$ cat src/rtl/fv_bank_req_arbiter.sv
// Round-robin issue scheduler in front of one FV bank controller. It converts node IDs to
// bank word addresses, allows one outstanding stream at a time, and blocks issue during bank loads.
module fv_bank_req_arbiter #(
    parameter int NUM_REQ = 4,
    parameter int NODE_W  = 8,
    parameter int ADDR_W  = 10,
    parameter int FVN_W   = 7,
    parameter int TIMEOUT = 255,
    localparam int TAG_W  = (NUM_REQ > 1) ? $clog2(NUM_REQ) : 1
) (
    input  logic                      clk,
    input  logic                      reset_n,
    input  logic [FVN_W-1:0]          num_fv,
    input  logic [NUM_REQ-1:0]        req_valid,
    input  logic [NUM_REQ*NODE_W-1:0] req_node_id,
    output logic [NUM_REQ-1:0]        req_ready,
    input  logic                      load_sos,
    input  logic                      load_eos,
    output logic                      bank_req_valid,
    output logic [ADDR_W-1:0]         bank_req_addr,
    output logic [TAG_W-1:0]          bank_req_tag,
    input  logic                      pe_valid,
    input  logic                      pe_eos,
    input  logic [TAG_W-1:0]          pe_tag,
    output logic                      busy,
    output logic                      err_timeout,
    output logic                      err_conflict
);

    localparam int WD_W = (TIMEOUT > 0) ? $clog2(TIMEOUT + 1) : 1;

    localparam logic [1:0] ST_IDLE = 2'd0;
    localparam logic [1:0] ST_LOAD = 2'd1;
    localparam logic [1:0] ST_WAIT = 2'd2;

    logic [1:0]          state_r;
    logic [1:0]          state_nxt_s;
    logic [TAG_W-1:0]    rr_ptr_r;
    logic [WD_W-1:0]     wd_r;
    logic                bank_req_valid_r;
    logic [ADDR_W-1:0]   bank_req_addr_r;
    logic [TAG_W-1:0]    bank_req_tag_r;
    logic                busy_r;
    logic                err_timeout_r;
    logic                err_conflict_r;

    logic [TAG_W:0]      sum_s;
    logic [TAG_W-1:0]    cand_s;
    logic [TAG_W-1:0]    win_idx_s;
    logic                win_found_s;
    logic                issue_s;
    logic [NUM_REQ-1:0]  grant_s;
    logic [NODE_W-1:0]   win_node_s;
    logic [FVN_W-1:0]    fv_inc_s;
    logic [FVN_W-1:0]    words_s;
    logic [ADDR_W-1:0]   addr_s;
    logic [TAG_W-1:0]    rr_nxt_s;
    logic                eos_match_s;
    logic                wd_expire_s;

    // Round-robin search for the first valid requester at or after rr_ptr
    always_comb begin
        win_found_s = 1'b0;
        win_idx_s   = '0;
        sum_s       = '0;
        cand_s      = '0;
        for (int k = 0; k < NUM_REQ; k++) begin
            sum_s = {1'b0, rr_ptr_r} + (TAG_W+1)'(k);
            if (sum_s >= (TAG_W+1)'(NUM_REQ)) begin
                sum_s = sum_s - (TAG_W+1)'(NUM_REQ);
            end else begin
                sum_s = sum_s;
            end
            cand_s = sum_s[TAG_W-1:0];
            if (!win_found_s && req_valid[cand_s]) begin
                win_found_s = 1'b1;
                win_idx_s   = cand_s;
            end else begin
                win_found_s = win_found_s;
            end
        end
    end

    assign issue_s = (state_r == ST_IDLE) && !load_sos && win_found_s;

    // One-hot grant; suppressed while reset is asserted
    always_comb begin
        grant_s = '0;
        if (reset_n && issue_s) begin
            grant_s[win_idx_s] = 1'b1;
        end else begin
            grant_s = '0;
        end
    end

    assign req_ready = grant_s;

    // Select the winner's node ID
    always_comb begin
        win_node_s = '0;
        for (int i = 0; i < NUM_REQ; i++) begin
            if (win_idx_s == TAG_W'(i)) begin
                win_node_s = req_node_id[i*NODE_W +: NODE_W];
            end else begin
                win_node_s = win_node_s;
            end
        end
    end

    // Words per FV round up at FVN_W bits; the product wraps modulo the bank size
    assign fv_inc_s = num_fv + FVN_W'(1);
    assign words_s  = fv_inc_s >> 1;
    assign addr_s   = ADDR_W'(win_node_s) * ADDR_W'(words_s);

    // Next round-robin pointer after the current winner
    always_comb begin
        rr_nxt_s = '0;
        if (win_idx_s == TAG_W'(NUM_REQ - 1)) begin
            rr_nxt_s = '0;
        end else begin
            rr_nxt_s = win_idx_s + TAG_W'(1);
        end
    end

    assign eos_match_s = pe_valid && pe_eos && (pe_tag == bank_req_tag_r);
    assign wd_expire_s = (wd_r == WD_W'(TIMEOUT));

    // Next-state logic; load_sos outranks requests in IDLE
    always_comb begin
        state_nxt_s = state_r;
        case (state_r)
            ST_IDLE: begin
                if (load_sos) begin
                    state_nxt_s = ST_LOAD;
                end else if (win_found_s) begin
                    state_nxt_s = ST_WAIT;
                end else begin
                    state_nxt_s = ST_IDLE;
                end
            end
            ST_LOAD: begin
                if (load_eos) begin
                    state_nxt_s = ST_IDLE;
                end else begin
                    state_nxt_s = ST_LOAD;
                end
            end
            ST_WAIT: begin
                if (eos_match_s || wd_expire_s) begin
                    state_nxt_s = ST_IDLE;
                end else begin
                    state_nxt_s = ST_WAIT;
                end
            end
            default: state_nxt_s = ST_IDLE;
        endcase
    end

    // State, issue registers, watchdog and sticky error flags
    always_ff @(posedge clk) begin
        if (!reset_n) begin
            state_r          <= ST_IDLE;
            rr_ptr_r         <= '0;
            wd_r             <= '0;
            bank_req_valid_r <= 1'b0;
            bank_req_addr_r  <= '0;
            bank_req_tag_r   <= '0;
            busy_r           <= 1'b0;
            err_timeout_r    <= 1'b0;
            err_conflict_r   <= 1'b0;
        end else begin
            state_r          <= state_nxt_s;
            busy_r           <= (state_nxt_s != ST_IDLE);
            bank_req_valid_r <= issue_s;
            if (issue_s) begin
                bank_req_addr_r <= addr_s;
                bank_req_tag_r  <= win_idx_s;
                rr_ptr_r        <= rr_nxt_s;
                wd_r            <= '0;
            end else if ((state_r == ST_WAIT) && !wd_expire_s) begin
                wd_r <= wd_r + WD_W'(1);
            end else begin
                wd_r <= wd_r;
            end
            if ((state_r == ST_WAIT) && !eos_match_s && wd_expire_s) begin
                err_timeout_r <= 1'b1;
            end else begin
                err_timeout_r <= err_timeout_r;
            end
            if ((state_r == ST_WAIT) && load_sos) begin
                err_conflict_r <= 1'b1;
            end else begin
                err_conflict_r <= err_conflict_r;
            end
        end
    end

    assign bank_req_valid = bank_req_valid_r;
    assign bank_req_addr  = bank_req_addr_r;
    assign bank_req_tag   = bank_req_tag_r;
    assign busy           = busy_r;
    assign err_timeout    = err_timeout_r;
    assign err_conflict   = err_conflict_r;

endmodule
$ cat config.mk
export PLATFORM = ihp-sg13g2
export DESIGN_NAME = fv_bank_req_arbiter
export DESIGN_NICKNAME = d
export VERILOG_FILES = /design/src/rtl/fv_bank_req_arbiter.sv
export SDC_FILE = /design/constraint.sdc
export NUM_CORES = 1
export LEC_CHECK = 0
export BUFFER_PORTS_ARGS = -buffer_cell sg13g2_buf_2
export CAP_MARGIN = 15
export CORE_ASPECT_RATIO = 1.75
export CORE_MARGIN = 20
export CORE_UTILIZATION = 40
export DETAILED_ROUTE_END_ITERATION = 12
export HOLD_SLACK_MARGIN = 0.05
export PLACE_DENSITY_LB_ADDON = 0.25
export SLEW_MARGIN = 20
export SYNTH_ARGS = -nofsm -noshare
export SYNTH_HDL_FRONTEND = slang
export SYNTH_SLANG_ARGS = --single-unit
$ cat constraint.sdc
create_clock -name clk -period 3.7 [get_ports clk]
set_input_delay 0.555 -clock clk [delete_from_list [all_inputs] [get_ports clk]]
set_output_delay 0.555 -clock clk [all_outputs]
set_load 0.005 [all_outputs]
$ cat ihp-sg13g2_excerpts/config.mk
# From ihp-sg13g2/config.mk (excerpt)
# The design's config.mk overrides what is set with ?=.
export DONT_USE_CELLS += \
sg13g2_lgcp_1 \
sg13g2_sighold \
sg13g2_slgcp_1 \
sg13g2_dfrbp_2
export CORE_MARGIN ?= 17.5
export PLACE_DENSITY ?= 0.65
export MIN_ROUTING_LAYER    ?= Metal2
export MAX_ROUTING_LAYER    ?= Metal5
$ cat ihp-sg13g2_excerpts/tech.lef
# From ihp-sg13g2/lef/sg13g2_tech.lef (excerpt)
LAYER Metal1
  TYPE ROUTING ;
  DIRECTION HORIZONTAL ;
  PITCH 0.42 ;
  WIDTH 0.16 ;
END Metal1
LAYER Metal2
  TYPE ROUTING ;
  DIRECTION VERTICAL ;
  PITCH 0.48 ;
  WIDTH 0.20 ;
END Metal2
LAYER Metal3
  TYPE ROUTING ;
  DIRECTION HORIZONTAL ;
  PITCH 0.42 ;
  WIDTH 0.20 ;
END Metal3
LAYER Metal4
  TYPE ROUTING ;
  DIRECTION VERTICAL ;
  PITCH 0.48 ;
  WIDTH 0.20 ;
END Metal4
LAYER Metal5
  TYPE ROUTING ;
  DIRECTION HORIZONTAL ;
  PITCH 0.42 ;
  WIDTH 0.20 ;
END Metal5
# From ihp-sg13g2/lef/sg13g2_stdcell.lef (excerpt)
SITE CoreSite
  CLASS CORE ;
  SIZE 0.48 BY 3.78 ;
END CoreSite
$ cat ihp-sg13g2_excerpts/setRC.tcl
# From ihp-sg13g2/setRC.tcl (excerpt)
# Resistance in kohm and capacitance in pF, per um of wire. Final timing uses extracted values instead.
set_layer_rc -layer Metal2 -resistance 2.53519E-03 -capacitance 1.69121E-04
set_layer_rc -layer Metal3 -resistance 1.54329E-03 -capacitance 1.82832E-04
set_layer_rc -layer Metal4 -resistance 6.31424E-04 -capacitance 1.66454E-04
set_layer_rc -layer Metal5 -resistance 6.84051E-04 -capacitance 8.57431E-05
set_wire_rc -signal -resistance 2.07259E-03 -capacitance 1.73072E-04
set_wire_rc -clock -resistance 2.48603E-03 -capacitance 1.44812E-04
$ cat ihp-sg13g2_excerpts/cells.lib
/* Excerpt of the cell library that the flow read, with its values unchanged. It holds, for a
   selection of cell families, the type with the most instances after synthesis of the first run. It
   also covers part of the worst setup path after layout of the first run. Delay tables are given
   for some arcs of that path, cut to the rows and columns near its slews and loads. Of an arc's
   conditions, only those that set its delay on the path are kept. Other cells, attributes and
   tables are omitted. */
/* ihp-sg13g2/lib/sg13g2_stdcell_typ_1p20V_25C.lib */
library (sg13g2_stdcell_typ_1p20V_25C) {
  delay_model : table_lookup;
  capacitive_load_unit (1,pf);
  leakage_power_unit : "1pW";
  time_unit : "1ns";
  voltage_unit : "1V";
  nom_temperature : 25;
  nom_voltage : 1.2;
  operating_conditions (sg13g2_stdcell_typ_1p20V_25C) {
    process : 1;
    temperature : 25;
    voltage : 1.2;
  }
  lu_table_template (TIMING_DELAY_7x7ds1) {
    variable_1 : input_net_transition;
    variable_2 : total_output_net_capacitance;
  }
  cell (sg13g2_a21o_1) {
    area : 12.7008;
    pin (X) {
      direction : "output";
      function : "((A1*A2)+B1)";
      timing () {
        related_pin : "A1";
        timing_sense : positive_unate;
        timing_type : combinational;
        when : "!B1";
        cell_rise (TIMING_DELAY_7x7ds1) {
          index_1 ("0.0966, 0.174");
          index_2 ("0.001, 0.0234, 0.039");
          values ( \
            "0.116643, 0.187459, 0.231451", \
            "0.142067, 0.214006, 0.258032" \
          );
        }
      }
    }
    pin (A1) {
      direction : "input";
      capacitance : 0.00271758;
    }
    pin (A2) {
      direction : "input";
      capacitance : 0.00280734;
    }
    pin (B1) {
      direction : "input";
      capacitance : 0.00263163;
    }
  }
  cell (sg13g2_buf_2) {
    area : 9.072;
    pin (X) {
      direction : "output";
      function : "A";
      timing () {
        related_pin : "A";
        timing_sense : positive_unate;
        timing_type : combinational;
        cell_fall (TIMING_DELAY_7x7ds1) {
          index_1 ("0.0186, 0.0966, 0.174");
          index_2 ("0.001, 0.0468, 0.078");
          values ( \
            "0.0610477, 0.122568, 0.157706", \
            "0.0973287, 0.160149, 0.195372", \
            "0.121182, 0.185907, 0.221283" \
          );
        }
      }
    }
    pin (A) {
      direction : "input";
      capacitance : 0.00261926;
    }
  }
  cell (sg13g2_mux4_1) {
    area : 38.1024;
    pin (X) {
      direction : "output";
      function : "(A0*(!S0*!S1))+(A1*(S0*!S1))+(A2*(!S0*S1))+(A3*(S0*S1))";
      timing () {
        related_pin : "S1";
        timing_sense : negative_unate;
        timing_type : combinational;
        when : "(A1 * !A3 * S0)";
        cell_rise (TIMING_DELAY_7x7ds1) {
          index_1 ("0.0186, 0.0966, 0.174");
          index_2 ("0.0234, 0.039");
          values ( \
            "0.174014, 0.218732", \
            "0.206935, 0.251626", \
            "0.228152, 0.272668" \
          );
        }
      }
    }
    pin (A0) {
      direction : "input";
      capacitance : 0.0027824;
    }
    pin (A1) {
      direction : "input";
      capacitance : 0.00275974;
    }
    pin (A2) {
      direction : "input";
      capacitance : 0.00278105;
    }
    pin (A3) {
      direction : "input";
      capacitance : 0.00284281;
    }
    pin (S0) {
      direction : "input";
      capacitance : 0.00824878;
    }
    pin (S1) {
      direction : "input";
      capacitance : 0.00501805;
    }
  }
  cell (sg13g2_nand2_1) {
    area : 7.2576;
    cell_leakage_power : 81.2456;
    pin (Y) {
      direction : "output";
      function : "!(A*B)";
    }
    pin (A) {
      direction : "input";
      capacitance : 0.00288593;
    }
    pin (B) {
      direction : "input";
      capacitance : 0.00297812;
    }
  }
  cell (sg13g2_nand4_1) {
    area : 10.8864;
    pin (Y) {
      direction : "output";
      function : "!(A*B*C*D)";
      timing () {
        related_pin : "D";
        timing_sense : negative_unate;
        timing_type : combinational;
        cell_fall (TIMING_DELAY_7x7ds1) {
          index_1 ("0.0966, 0.174");
          index_2 ("0.001, 0.0234, 0.039");
          values ( \
            "0.108794, 0.289985, 0.412895", \
            "0.1265, 0.313436, 0.436884" \
          );
        }
      }
    }
    pin (A) {
      direction : "input";
      capacitance : 0.00287103;
    }
    pin (B) {
      direction : "input";
      capacitance : 0.00301034;
    }
    pin (C) {
      direction : "input";
      capacitance : 0.00302907;
    }
    pin (D) {
      direction : "input";
      capacitance : 0.00299934;
    }
  }
  cell (sg13g2_nor2_1) {
    area : 7.2576;
    cell_leakage_power : 82.9235;
    pin (Y) {
      direction : "output";
      function : "!(A+B)";
    }
    pin (A) {
      direction : "input";
      capacitance : 0.00304068;
    }
    pin (B) {
      direction : "input";
      capacitance : 0.00291906;
    }
  }
  cell (sg13g2_nor3_1) {
    area : 9.072;
    pin (Y) {
      direction : "output";
      function : "!(A+B+C)";
      timing () {
        related_pin : "A";
        timing_sense : negative_unate;
        timing_type : combinational;
        cell_fall (TIMING_DELAY_7x7ds1) {
          index_1 ("0.0966, 0.174, 0.3294, 0.6408");
          index_2 ("0.001, 0.0234, 0.039");
          values ( \
            "0.0590057, 0.125673, 0.161481", \
            "0.0774816, 0.161785, 0.203353", \
            "0.102843, 0.216692, 0.26917", \
            "0.136892, 0.296937, 0.368279" \
          );
        }
      }
    }
    pin (A) {
      direction : "input";
      capacitance : 0.00301098;
    }
    pin (B) {
      direction : "input";
      capacitance : 0.00302226;
    }
    pin (C) {
      direction : "input";
      capacitance : 0.00289876;
    }
  }
  cell (sg13g2_o21ai_1) {
    area : 9.072;
    cell_leakage_power : 126.64;
    pin (Y) {
      direction : "output";
      function : "!((A1+A2)*B1)";
      timing () {
        related_pin : "B1";
        timing_sense : negative_unate;
        timing_type : combinational;
        when : "(!A1 * A2)";
        cell_rise (TIMING_DELAY_7x7ds1) {
          index_1 ("0.0186, 0.0966, 0.174");
          index_2 ("0.001, 0.0234");
          values ( \
            "0.0262113, 0.103863", \
            "0.049992, 0.147256", \
            "0.0625123, 0.18345" \
          );
        }
      }
    }
    pin (A1) {
      direction : "input";
      capacitance : 0.00337155;
    }
    pin (A2) {
      direction : "input";
      capacitance : 0.0033406;
    }
    pin (B1) {
      direction : "input";
      capacitance : 0.00320963;
    }
  }
  cell (sg13g2_xnor2_1) {
    area : 14.5152;
    pin (Y) {
      direction : "output";
      function : "!(A^B)";
      timing () {
        related_pin : "B";
        timing_sense : non_unate;
        timing_type : combinational;
        cell_rise (TIMING_DELAY_7x7ds1) {
          index_1 ("0.0186, 0.0966");
          index_2 ("0.001, 0.0234, 0.039");
          values ( \
            "0.04714, 0.18021, 0.270233", \
            "0.0754391, 0.216223, 0.306536" \
          );
        }
      }
    }
    pin (A) {
      direction : "input";
      capacitance : 0.00562179;
    }
    pin (B) {
      direction : "input";
      capacitance : 0.00508831;
    }
  }
}
## Cells and area after synthesis of the first run, for the excerpt's cell types

Cells by type:

| cell | count | area of all instances (µm²) |
|---|---|---|
| o21ai_1 | 56 | 508.0 |
| nand2_1 | 47 | 341.1 |
| nor2_1 | 46 | 333.8 |
| xnor2_1 | 38 | 551.6 |
| nand4_1 | 23 | 250.4 |
| nor3_1 | 23 | 208.7 |
| mux4_1 | 9 | 342.9 |
| a21o_1 | 8 | 101.6 |
| buf_2 | 8 | 72.6 |
| types not in the excerpt (32) | 288 | 4188.6 |
| total | 546 | 6899.3 |

## Worst setup path after layout of the first run, arc by arc

Extracted parasitics: loads include the wires, and delays are computed at the effective capacitance, not at the whole load.

| start of the path | value |
|---|---|
| path type | input-to-reg |
| input arrival | 0.5550 ns |

Arcs:

| cell | timing arc | edges | wire delay to the input (ns) | input slew (ns) | load (pF) | arc delay (ns) |
|---|---|---|---|---|---|---|
| buf_2 | A to X | fall to fall | 0.0000 | 0.0001 | 0.0235 | 0.0823 |
| nor2b_2 | B_N to Y | fall to fall | 0.0002 | 0.0471 | 0.0190 | 0.1070 |
| a221oi_1 | B1 to Y | fall to rise | 0.0002 | 0.0594 | 0.0171 | 0.2544 |
| nand2_2 | B to Y | rise to fall | 0.0003 | 0.2695 | 0.0114 | 0.1156 |
| buf_2 | A to X | fall to fall | 0.0000 | 0.0825 | 0.0595 | 0.1667 |
| mux4_1 | S1 to X | fall to rise | 0.0021 | 0.1002 | 0.0356 | 0.2424 |
| buf_1 | A to X | rise to rise | 0.0007 | 0.1577 | 0.0304 | 0.1856 |
| nand4_1 | D to Y | rise to fall | 0.0006 | 0.1304 | 0.0146 | 0.2284 |
| nand3b_1 | A_N to Y | fall to fall | 0.0000 | 0.2033 | 0.0042 | 0.1520 |
| mux2_1 | A0 to X | fall to fall | 0.0000 | 0.1049 | 0.0048 | 0.1442 |
| o21ai_1 | B1 to Y | fall to rise | 0.0000 | 0.0411 | 0.0057 | 0.0506 |
| xnor2_1 | B to Y | rise to rise | 0.0000 | 0.0956 | 0.0135 | 0.1535 |
| a21o_1 | A1 to X | rise to rise | 0.0001 | 0.1453 | 0.0352 | 0.2370 |
| nor2_2 | A to Y | rise to fall | 0.0006 | 0.1512 | 0.0137 | 0.0888 |
| o21ai_1 | A1 to Y | fall to rise | 0.0000 | 0.0564 | 0.0172 | 0.1953 |
| nor3_1 | A to Y | rise to fall | 0.0003 | 0.1994 | 0.0042 | 0.0943 |
| nor4_1 | C to Y | fall to rise | 0.0000 | 0.0614 | 0.0045 | 0.1525 |
| or3_1 | B to X | rise to rise | 0.0000 | 0.1374 | 0.0032 | 0.1210 |

| at the end point | value |
|---|---|
| arrival time | 3.3324 ns |
| data required time | 3.7286 ns |
| path slack | 0.3962 ns |

==> summary.txt, run 1 <==
Run status
  • Status: complete, no violations

Pwr
  • Peak VDD IR: about 1500 uV
  • Int Power: between 0.9 and 1 mW
  • Power share of the clock group: 0.109
  • Share of power burned in registers: 0.309
  • Leakage: 597 nW
  • Power per cell area: 206 nW/um2
  • Switching portion of total power: 0.376
  • Proportion of power drawn by combinational gates: 0.582
  • Net switching power of the design: 0.586 mW

Synth
  • Dominant synthesized flop cell: sg13g2_dfrbpq_1
  • Ys Warns: 1
  • Cells after Synth: 546
  • Fraction of the yosys area taken by sequential cells: 0.199
  • Cell variety after synth: between 40 and 50
  • Share of Yosys cell area claimed by the top area cell type: 0.199
  • Top cells by area in the synthesized netlist: sg13g2_dfrbpq_1, sg13g2_xnor2_1, sg13g2_o21ai_1
  • Most frequent cells after synthesis: sg13g2_o21ai_1, sg13g2_nand2_1, sg13g2_nor2_1
  • Syn Std Cell Area: 6900 um2
  • Leading cell type by number of instances after synthesis: sg13g2_o21ai_1
  • Number of synthesized register bits: 28
  • Cell taking the most area after synthesis: sg13g2_dfrbpq_1
  • Post-Synthesis Mean Instance Area: about 13 um2

Cells and area
  • Area added between synthesis and finish: 9.73%
  • Net count reported at finish: 696
  • Proportion of layout cells with a drive suffix above 1: 0.154
  • Final antenna diode count: 0
  • Number of non-filler instances in the completed layout: 643

Min path
  • Startpoint of the most critical hold path: bank_req_addr[7]
  • Hold Path End: bank_req_addr[7]
  • Worst Hold Depth: 2
  • Hold Crit Class: flop to flop

Clocking
  • CTS hold repair buffers: 0
  • Number of CTS-inserted buffers: 5
  • Number of setup buffers added after CTS: 0
  • Clock-pin slew on the worst setup and hold paths: 0.03 ns
  • Clock Root Buffer: sg13g2_buf_8
  • Clock sink total: 28
  • Cts repair resizes: 0
  • CTS HTree Levels: 2
  • Clock tree buffer depth: 2
  • CTS tree: done
  • Worst skew pair latency: around 0.14 ns

STA
  • Final Skew: roughly 0.0024 ns
  • Worst Tran Pin Value: 0.386 ns
  • Max_slew headroom: 0.846
  • Final Slew Violations: 0
  • Total negative slack for setup checks: 0 ns
  • Setup-failing EPs final: 0
  • Final setup margin: about 0.40 ns
  • Post-route fraction of the period consumed by the critical path: 0.893
  • RSZ-0062 raised after global routing: no
  • Minimum clock period: around 3.3 ns
  • Top achievable clock speed: 303 MHz
  • Number of max-fanout violations in the final report: 0
  • Final hold violation count: 0

Placement
  • DP Worst Slack: 0.263 ns
  • RD Place Congestion: approximately 0.54
  • Sum of net half-perimeters after detailed placement: between 10000 and 15000 um
  • Total placed cells including tap cells: roughly 640
  • Total of buffers placed on input and output ports: 70

Routing
  • Number of nets still failing antenna checks after routing: 0
  • First-pass iteration count of the detailed router: 4
  • Per-cell routed wire length: about 24 um
  • DRC marker count from the first detailed-route iteration: ~270
  • Vias after detailed routing: 4040
  • Total Wirelength: between 15000 and 20000 um
  • Average via count per standard cell: between 6 and 7
  • Remaining DRCs: 0

Setup path
  • Register-to-register setup slack: between 0.5 and 0.6 ns
  • Cell-by-cell trace of the critical path: buf_2, nor2b_2, a221oi_1, nand2_2, buf_2, mux4_1, buf_1, nand4_1, nand3b_1, mux2_1, o21ai_1, xnor2_1, a21o_1, nor2_2, o21ai_1, nor3_1, nor4_1, or3_1
  • Startpoint class of the critical path: primary input
  • Type of destination of the critical path: flop
  • Buffers and inverters on the worst path: 3
  • Worst Path Class, Setup: primary input to flop
  • Depth of the most critical reg-to-reg path: 18
  • Slowest cell delay on critical path: around 0.25 ns
  • Reg-to-Reg Start: rr_ptr_r[1]
  • Top fanout value on the critical path: 8
  • Endpoint required time on the critical path: 3.73 ns
  • Worst-path cell with the longest stage delay: sg13g2_a221oi_1
  • Worst flop-to-flop path endpoint: bank_req_addr[9]
  • Family with the most delay on the worst path: simple AND/OR/NAND/NOR gates
  • CP arrival: approximately 3.3 ns

GRT
  • All-layer global routing usage: 0.0707
  • Pin count of the biggest net entering global routing: 9
  • Antenna violations before repair: 0
  • Vias in the first global route: between 3000 and 4000
  • First-pass GRT wire length: 24100 um
  • Grt total ovfl: 0

Die
  • Chip height: ~210 um
  • Die width: 139 um
  • Floorplan die area: between 20000 and 30000 um2
  • Row count: between 40 and 50
  • Number of tap cells added at floorplan: 0
  • Starting Density: 0.410
  • Boundary Pins: 71
  • Core Box Area: about 17000 um2

Flow run
  • Total of max-cap violations: 0
## worst reg2reg max path, stage by stage (launching register included)
cell and delay, ns:
sg13g2_dfrbpq_1 0.22, sg13g2_buf_1 0.14, sg13g2_nor2b_1 0.10, sg13g2_a22oi_1 0.23, sg13g2_nand2_2 0.11, sg13g2_buf_2 0.17, sg13g2_mux4_1 0.24, sg13g2_buf_1 0.19
sg13g2_nand4_1 0.23, sg13g2_nand3b_1 0.15, sg13g2_mux2_1 0.14, sg13g2_o21ai_1 0.05, sg13g2_xnor2_1 0.15, sg13g2_a21o_1 0.24, sg13g2_nor2_2 0.09, sg13g2_o21ai_1 0.20
sg13g2_nor3_1 0.09, sg13g2_nor4_1 0.15, sg13g2_or3_1 0.12
## power groups by stage
stage                     clock, mW  sequential, mW  combinational [mW]
after floorplan                   0           0.480               0.768
after global placement            0           0.486               0.884
after detailed placement          0           0.486               0.902
after CTS                     0.174           0.483               0.904
after global routing          0.184           0.485               0.999
final                         0.170           0.481               0.906
## metal layers
layer	part of all wire	up-vias	routed length [um]	track usage
Metal5	0	-	0	0
Metal1	-	2109	-	-
Metal2	0.55	1795	8620	0.204
Metal3	0.37	136	5690	0.0869
Metal4	0.079	0	1230	0.00886
## metrics by stage
| stage | power, mW | util | hold WS, ns | area (um2) |
|---|---|---|---|---|
| floorplan | 1.25 | - | 0.269 | 7100 |
| global placement | 1.37 | 0.443 | 0.275 | 7450 |
| detailed placement | 1.39 | 0.443 | 0.280 | 7450 |
| CTS | 1.56 | 0.450 | 0.290 | 7570 |
| global route | 1.67 | 0.450 | 0.301 | 7570 |
| finish | 1.56 | 0.450 | 0.287 | 7570 |
## worst max-delay path by stage
stage	start	endpoint	slack, ns	depth (start not counted)
global route	req_valid[0]	bank_req_addr[9]	0.1	18
detailed placement	req_valid[0]	bank_req_addr[9]	0.26	18
floorplan	req_valid[0]	bank_req_addr[9]	0.81	19
global placement	req_valid[0]	bank_req_addr[9]	0.30	18
finish	req_valid[0]	bank_req_addr[9]	0.40	18
CTS	req_valid[0]	bank_req_addr[9]	0.42	18
## flip-flops by register name (all words and copies together) (netlist names)
name and flops:
bank_req_addr 10, wd_r 8, bank_req_tag 2, rr_ptr_r 2
state_r 2, bank_req_valid 1, busy 1, err_conflict 1
err_timeout 1
## kinds of logic (layout without fill, tap and decap cells)
kind of cell	Yosys count	count (layout)	synth area share
AO/OA/AOI/OAI	139	139	0.199
AND/OR/NAND/NOR	238	238	0.317
buffers and inverters	69	139	0.100
flip-flops	28	28	0.199
XOR/XNOR	55	55	0.116
other	1	28	0.00105
multiplexers	16	16	0.0681
## layout by cell type, fill, tap and decap left out, types with 11 or more instances in the layout
cell type / count
sg13g2_xor2_1: 17
sg13g2_and2_1: 18
sg13g2_nand2b_1: 11
sg13g2_inv_1: 29
sg13g2_nand2_1: 47
sg13g2_nor3_1: 23
sg13g2_buf_2: 72
sg13g2_tiehi: 28
sg13g2_a21oi_1: 45
sg13g2_buf_1: 33
sg13g2_nor2b_1: 12
sg13g2_dfrbpq_1: 28
sg13g2_xnor2_1: 38
sg13g2_nand4_1: 23
sg13g2_a22oi_1: 22
sg13g2_o21ai_1: 56
sg13g2_nor2_1: 46
## layout make-up
| cell class | count | area [um2] |
|---|---|---|
| clock buffer | 5 | 118 |
| multi-input combinational | 448 | 4830 |
| sequential | 28 | 1370 |
| fill | 1108 | 9250 |
| tie | 28 | 203 |
| timing repair buffer | 105 | 893 |
| inverter | 29 | 158 |
(Power assumes the default switching activity.)
==> inputs of run 2 (changes only) <==
CAP_MARGIN = not set   (was 15)
CORE_UTILIZATION = 26   (was 40)
==> run 2 against run 1 <==
Effect of this change: worst hold slack worse by 0.0036 ns; die area rose by 40%; sequential power about the same; core utilization decreased by 16 points; critical path type unchanged; sequential share of layout area fell by 0.065 points; final cell count grew 0.62%; wire length grew 4.2%; final area up 0.36%.
==> summary.txt, run 2 (same netlist as run 1, synthesis figures left out) <==
Setup path
  • Depth of the most critical reg-to-reg path: 19
  • Top fanout value on the critical path: 7
  • Cell-by-cell trace of the critical path: buf_2, nor2b_2, a221oi_1, nor2_1, mux4_1, nand2_1, xnor2_1, xnor2_1, and2_1, nand2b_1, nand4_1, a221oi_1, xnor2_1, mux2_1, nor4_1, or3_1
  • Worst Path Class, Setup: primary input to flop
  • Endpoint required time on the critical path: 3.73 ns
  • Worst-path cell with the longest stage delay: sg13g2_mux4_1
  • CP arrival: around 3.3 ns
  • Buffers and inverters on the worst path: 1
  • Most frequent cell on the critical path: sg13g2_xnor2_1
  • Slowest cell delay on critical path: between 0.4 and 0.5 ns
  • Register-to-register setup slack: between 0.6 and 0.7 ns
  • Startpoint class of the critical path: primary input
  • Type of destination of the critical path: flop
  • Worst flop-to-flop path endpoint: bank_req_addr[9]
  • Family with the most delay on the worst path: simple AND/OR/NAND/NOR gates
  • Reg-to-Reg Start: rr_ptr_r[1]

STA
  • Total negative slack for setup checks: 0 ns
  • Max_slew headroom: 0.838
  • Post-route fraction of the period consumed by the critical path: 0.878
  • Top achievable clock speed: 308 MHz
  • RSZ-0062 raised after global routing: no
  • Setup-failing EPs final: 0
  • Final hold violation count: 0
  • Worst Tran Pin Value: about 0.41 ns
  • Final Skew: approximately 0.0022 ns
  • Minimum clock period: between 3 and 4 ns
  • Final Slew Violations: 0
  • Number of max-fanout violations in the final report: 0

GRT
  • Pin count of the biggest net entering global routing: 9
  • All-layer global routing usage: 0.0519
  • Antenna violations before repair: 0
  • First-pass GRT wire length: about 25000 um
  • Grt total ovfl: 0
  • Vias in the first global route: approximately 3900

Pwr
  • Power per cell area: between 200 and 250 nW/um2
  • Share of power burned in registers: 0.308
  • Net switching power of the design: around 0.59 mW
  • Power share of the clock group: 0.109
  • Int Power: between 0.9 and 1 mW
  • Proportion of power drawn by combinational gates: 0.582
  • Peak VDD IR: 7460 uV
  • Leakage: around 1200 nW
  • Switching portion of total power: 0.377

Die
  • Core Box Area: between 20000 and 30000 um2
  • Row count: 56
  • Starting Density: 0.265
  • Floorplan die area: between 40000 and 50000 um2
  • Die width: 163 um
  • Chip height: approximately 260 um
  • Boundary Pins: 71
  • Number of tap cells added at floorplan: 0

Routing
  • Total Wirelength: 16200 um
  • Per-cell routed wire length: 25.0 um
  • Number of nets still failing antenna checks after routing: 0
  • Remaining DRCs: 0
  • DRC marker count from the first detailed-route iteration: 260
  • Average via count per standard cell: about 6.2
  • First-pass iteration count of the detailed router: 4
  • Vias after detailed routing: 4040

Clocking
  • Clock sink total: 28
  • CTS hold repair buffers: 0
  • Number of setup buffers added after CTS: 0
  • Cts repair resizes: 0
  • Clock-pin slew on the worst setup and hold paths: roughly 0.030 ns
  • CTS HTree Levels: 2
  • CTS tree: done
  • Number of CTS-inserted buffers: 5
  • Worst skew pair latency: 0.14 ns
  • Clock tree buffer depth: 2
  • Clock Root Buffer: sg13g2_buf_8

Min path
  • Worst Hold Depth: 2
  • Hold Path End: bank_req_addr[8]
  • Hold Crit Class: flop to flop
  • Startpoint of the most critical hold path: bank_req_addr[8]

Placement
  • RD Place Congestion: between 0.5 and 0.6
  • Total of buffers placed on input and output ports: 70
  • Sum of net half-perimeters after detailed placement: around 14000 um

Cells and area
  • Utilization of the core after routing: 0.292
  • Proportion of layout cells with a drive suffix above 1: 0.151
  • Most frequent standard cell in the layout excluding fill and tap cells: sg13g2_buf_2
  • Net count reported at finish: 700
  • Area added between synthesis and finish: 10.1%
  • Commonest cells after routing, fill and taps aside: sg13g2_buf_2, sg13g2_o21ai_1, sg13g2_nand2_1
  • Number of flip-flops in the largest register: 10
  • Number of fill cells: approximately 1800
  • Final antenna diode count: 0

Run status
  • Status: complete, no violations

Flow run
  • Total of max-cap violations: 0
run 2: power by group through the flow:
stage	registers (mW)	logic [mW]	clock network [mW]
2_1_floorplan	0.480	0.768	0
3_3_place_gp	0.486	0.899	0
3_5_place_dp	0.487	0.913	0
4_1_cts	0.483	0.916	0.177
5_1_grt	0.486	1.02	0.187
6_report	0.482	0.909	0.171
run 2: cell type report:
type | count | area (um2) | share of cell area
clock buffer | 5 | 118 | 0.0155
inverter | 29 | 158 | 0.0208
multi-input combinational | 448 | 4830 | 0.635
sequential | 28 | 1370 | 0.181
tie | 28 | 203 | 0.0267
timing repair buffer | 109 | 920 | 0.121
run 2: worst reg2reg max path: cells and delay by family (launching register included):
kind            cells  stage delay (ns)
flops               1             0.24
compound gates      6             0.79
simple gates        6             0.85
xor+xnor            2             0.36
buf+inv             5             0.69
run 2: routing by layer:
metal,vias up,GRT usage,wire [um]
Metal3,86,0.0754,6710
Metal4,0,0.00184,705
Metal5,-,0,0
Metal1,2117,-,-
Metal2,1837,0.138,8760
run 2: how the worst max path moves through the flow:
stage	from	depth (start not counted)	slack (ns)	endpoint
after detailed placement	req_valid[2]	16	0.24	bank_req_addr[9]
final	req_valid[2]	16	0.45	bank_req_addr[9]
after global placement	req_valid[2]	17	0.29	bank_req_addr[9]
after CTS	req_valid[2]	16	0.40	bank_req_addr[9]
after global routing	req_valid[2]	16	0.12	bank_req_addr[9]
after floorplan	req_valid[0]	19	0.81	bank_req_addr[9]
run 2: stage by stage:
stage / std cells / hold slack (ns) / setup slack, ns / total power [mW] / instance area [um2]
after floorplan: 573 / 0.269 / 0.811 / 1.25 / 7100
after global placement: 642 / 0.273 / 0.288 / 1.39 / 7480
after detailed placement: 642 / 0.281 / 0.240 / 1.40 / 7480
after CTS: 647 / 0.290 / 0.396 / 1.58 / 7600
after global routing: 647 / 0.299 / 0.116 / 1.69 / 7600
final: 647 / 0.283 / 0.452 / 1.56 / 7600
==> inputs of run 3 (changes only) <==
CELL_PAD_IN_SITES_DETAIL_PLACEMENT = 0   (was not set)
CELL_PAD_IN_SITES_GLOBAL_PLACEMENT = 2   (was not set)
==> run 3 against run 2 <==
Effect of this change: die area stayed put; wire length is 7.3% higher; critical path depth up 1; final area shrank 0.17%; total power grew 0.36%; largest cell class unchanged; sequential share of layout area about the same; clock skew decreased by 0.00089 ns; first-iteration DRC count shrank 23%; global-route usage is 0.35 points higher; critical path type unchanged; final cell count shrank 0.31%.
==> summary.txt, run 3 (same netlist as run 1, synthesis figures left out) <==
Run status
  • Status: complete, no violations

STA
  • Final Slew Violations: 0
  • RSZ-0062 raised after global routing: no
  • Total negative slack for setup checks: 0 ns
  • Worst Tran Pin Value: 0.439 ns
  • Max_slew headroom: 0.825
  • Setup-failing EPs final: 0
  • Final hold violation count: 0
  • Number of max-fanout violations in the final report: 0
  • Final Skew: 0.00128 ns
  • Minimum clock period: 3.29 ns
  • Final setup margin: roughly 0.41 ns
  • Post-route fraction of the period consumed by the critical path: 0.889
  • Top achievable clock speed: about 300 MHz

Min path
  • Hold Crit Class: flop to flop

Setup path
  • Type of destination of the critical path: flop
  • Worst Path Class, Setup: primary input to flop
  • Endpoint required time on the critical path: approximately 3.7 ns
  • Register-to-register setup slack: 0.62 ns
  • Startpoint class of the critical path: primary input
  • CP arrival: between 3 and 4 ns
  • Top fanout value on the critical path: 7

Cells and area
  • Commonest cells after routing, fill and taps aside: sg13g2_buf_2, sg13g2_o21ai_1, sg13g2_nand2_1
  • Most frequent standard cell in the layout excluding fill and tap cells: sg13g2_buf_2
  • Number of fill cells: between 1500 and 2000
  • Final antenna diode count: 0
  • Proportion of layout cells with a drive suffix above 1: 0.153
  • Net count reported at finish: approximately 700
  • Number of flip-flops in the largest register: 10
  • Multi-input gate area in the final layout: roughly 4800 um2
  • Area taken by flip-flops and latches: 1370 um2
  • Area added between synthesis and finish: 9.94%
  • Finished Cell Area: between 7000 and 8000 um2

Clocking
  • Clock Root Buffer: sg13g2_buf_8
  • Cts repair resizes: 0
  • Number of setup buffers added after CTS: 0
  • CTS hold repair buffers: 0
  • Number of CTS-inserted buffers: 5
  • Clock-pin slew on the worst setup and hold paths: about 0.030 ns
  • Clock sink total: 28
  • Worst skew pair latency: between 0.1 and 0.15 ns
  • CTS HTree Levels: 2
  • Clock tree buffer depth: 2
  • CTS tree: done

Flow run
  • Total of max-cap violations: 0

Die
  • Boundary Pins: 71
  • Starting Density: 0.265
  • Core Box Area: roughly 26000 um2
  • Floorplan die area: 41700 um2
  • Row count: 56
  • Die width: between 150 and 200 um
  • Chip height: approximately 260 um
  • Number of tap cells added at floorplan: 0

Routing
  • Vias after detailed routing: approximately 4000
  • Total Wirelength: approximately 17000 um
  • DRC marker count from the first detailed-route iteration: 200
  • Per-cell routed wire length: ~27 um
  • Remaining DRCs: 0
  • Average via count per standard cell: about 6.3
  • Number of nets still failing antenna checks after routing: 0
  • First-pass iteration count of the detailed router: 4

Pwr
  • Peak VDD IR: between 3000 and 4000 uV
  • Power per cell area: a little over 200 nW/um2
  • Leakage: between 1000 and 1500 nW

GRT
  • Antenna violations before repair: 0
  • Grt total ovfl: 0
  • All-layer global routing usage: 0.0554
  • First-pass GRT wire length: approximately 27000 um
  • Pin count of the biggest net entering global routing: 9
  • Vias in the first global route: around 4000

Placement
  • DP Worst Slack: approximately 0.24 ns
  • Sum of net half-perimeters after detailed placement: between 10000 and 15000 um
  • Total of buffers placed on input and output ports: 70
  • Placed standard-cell area: between 7000 and 8000 um2
  • RD Place Congestion: 0.545
==> run 3: area by class of cell <==
class                   instances  share of cell area
tie cells                      28              0.0268
clock buffers                   5              0.0155
inverters                      29              0.0208
flip-flops and latches         28               0.181
multi-input cells             448               0.636
repair buffers                107               0.120
==> run 3: power breakdown <==
| part | internal (mW) | switching [mW] |
|---|---|---|
| sequential | 0.464 | 0.0156 |
| combinational | 0.407 | 0.509 |
| clock | 0.0999 | 0.0707 |
==> run 3: worst max-delay path, cell delays in order <==
cell             delay (ns)
sg13g2_buf_2           0.09
sg13g2_nor2b_2         0.11
sg13g2_a221oi_1        0.27
sg13g2_nand2_2         0.16
sg13g2_buf_1           0.22
sg13g2_mux4_1          0.34
sg13g2_nor2b_1         0.11
sg13g2_a22oi_1         0.09
sg13g2_nand4_1         0.21
sg13g2_xnor2_1         0.19
sg13g2_xnor2_1         0.17
sg13g2_a21o_1          0.23
sg13g2_nor2_2          0.08
sg13g2_o21ai_1         0.16
sg13g2_nor3_1          0.08
sg13g2_nor4_1          0.14
sg13g2_or3_1           0.11
==> run 3: path summary, 6_finish.rpt <==
path                                    from               end  cells after the start
worst max register to register   rr_ptr_r[1]  bank_req_addr[9]                     17
worst max-delay path            req_valid[0]  bank_req_addr[9]                     17
worst min register to register  err_conflict      err_conflict                      2
worst min-delay path            err_conflict      err_conflict                      2
==> run 3: per-stage QoR <==
stage	hold WS, ns	power [mW]	instances	utilization
6_report	0.283	1.57	645	0.292
2_1_floorplan	0.269	1.25	573	-
4_1_cts	0.287	1.58	645	0.292
3_5_place_dp	0.279	1.41	640	0.287
5_1_grt	0.305	1.69	645	0.292
3_3_place_gp	0.281	1.40	640	0.287
==> run 3: routing by layer <==
layer	wire [um]	GRT usage	share of wire
Metal2	9590	0.149	0.55
Metal3	7070	0.0782	0.41
Metal4	720	0.00216	0.041
Metal5	0	0	0
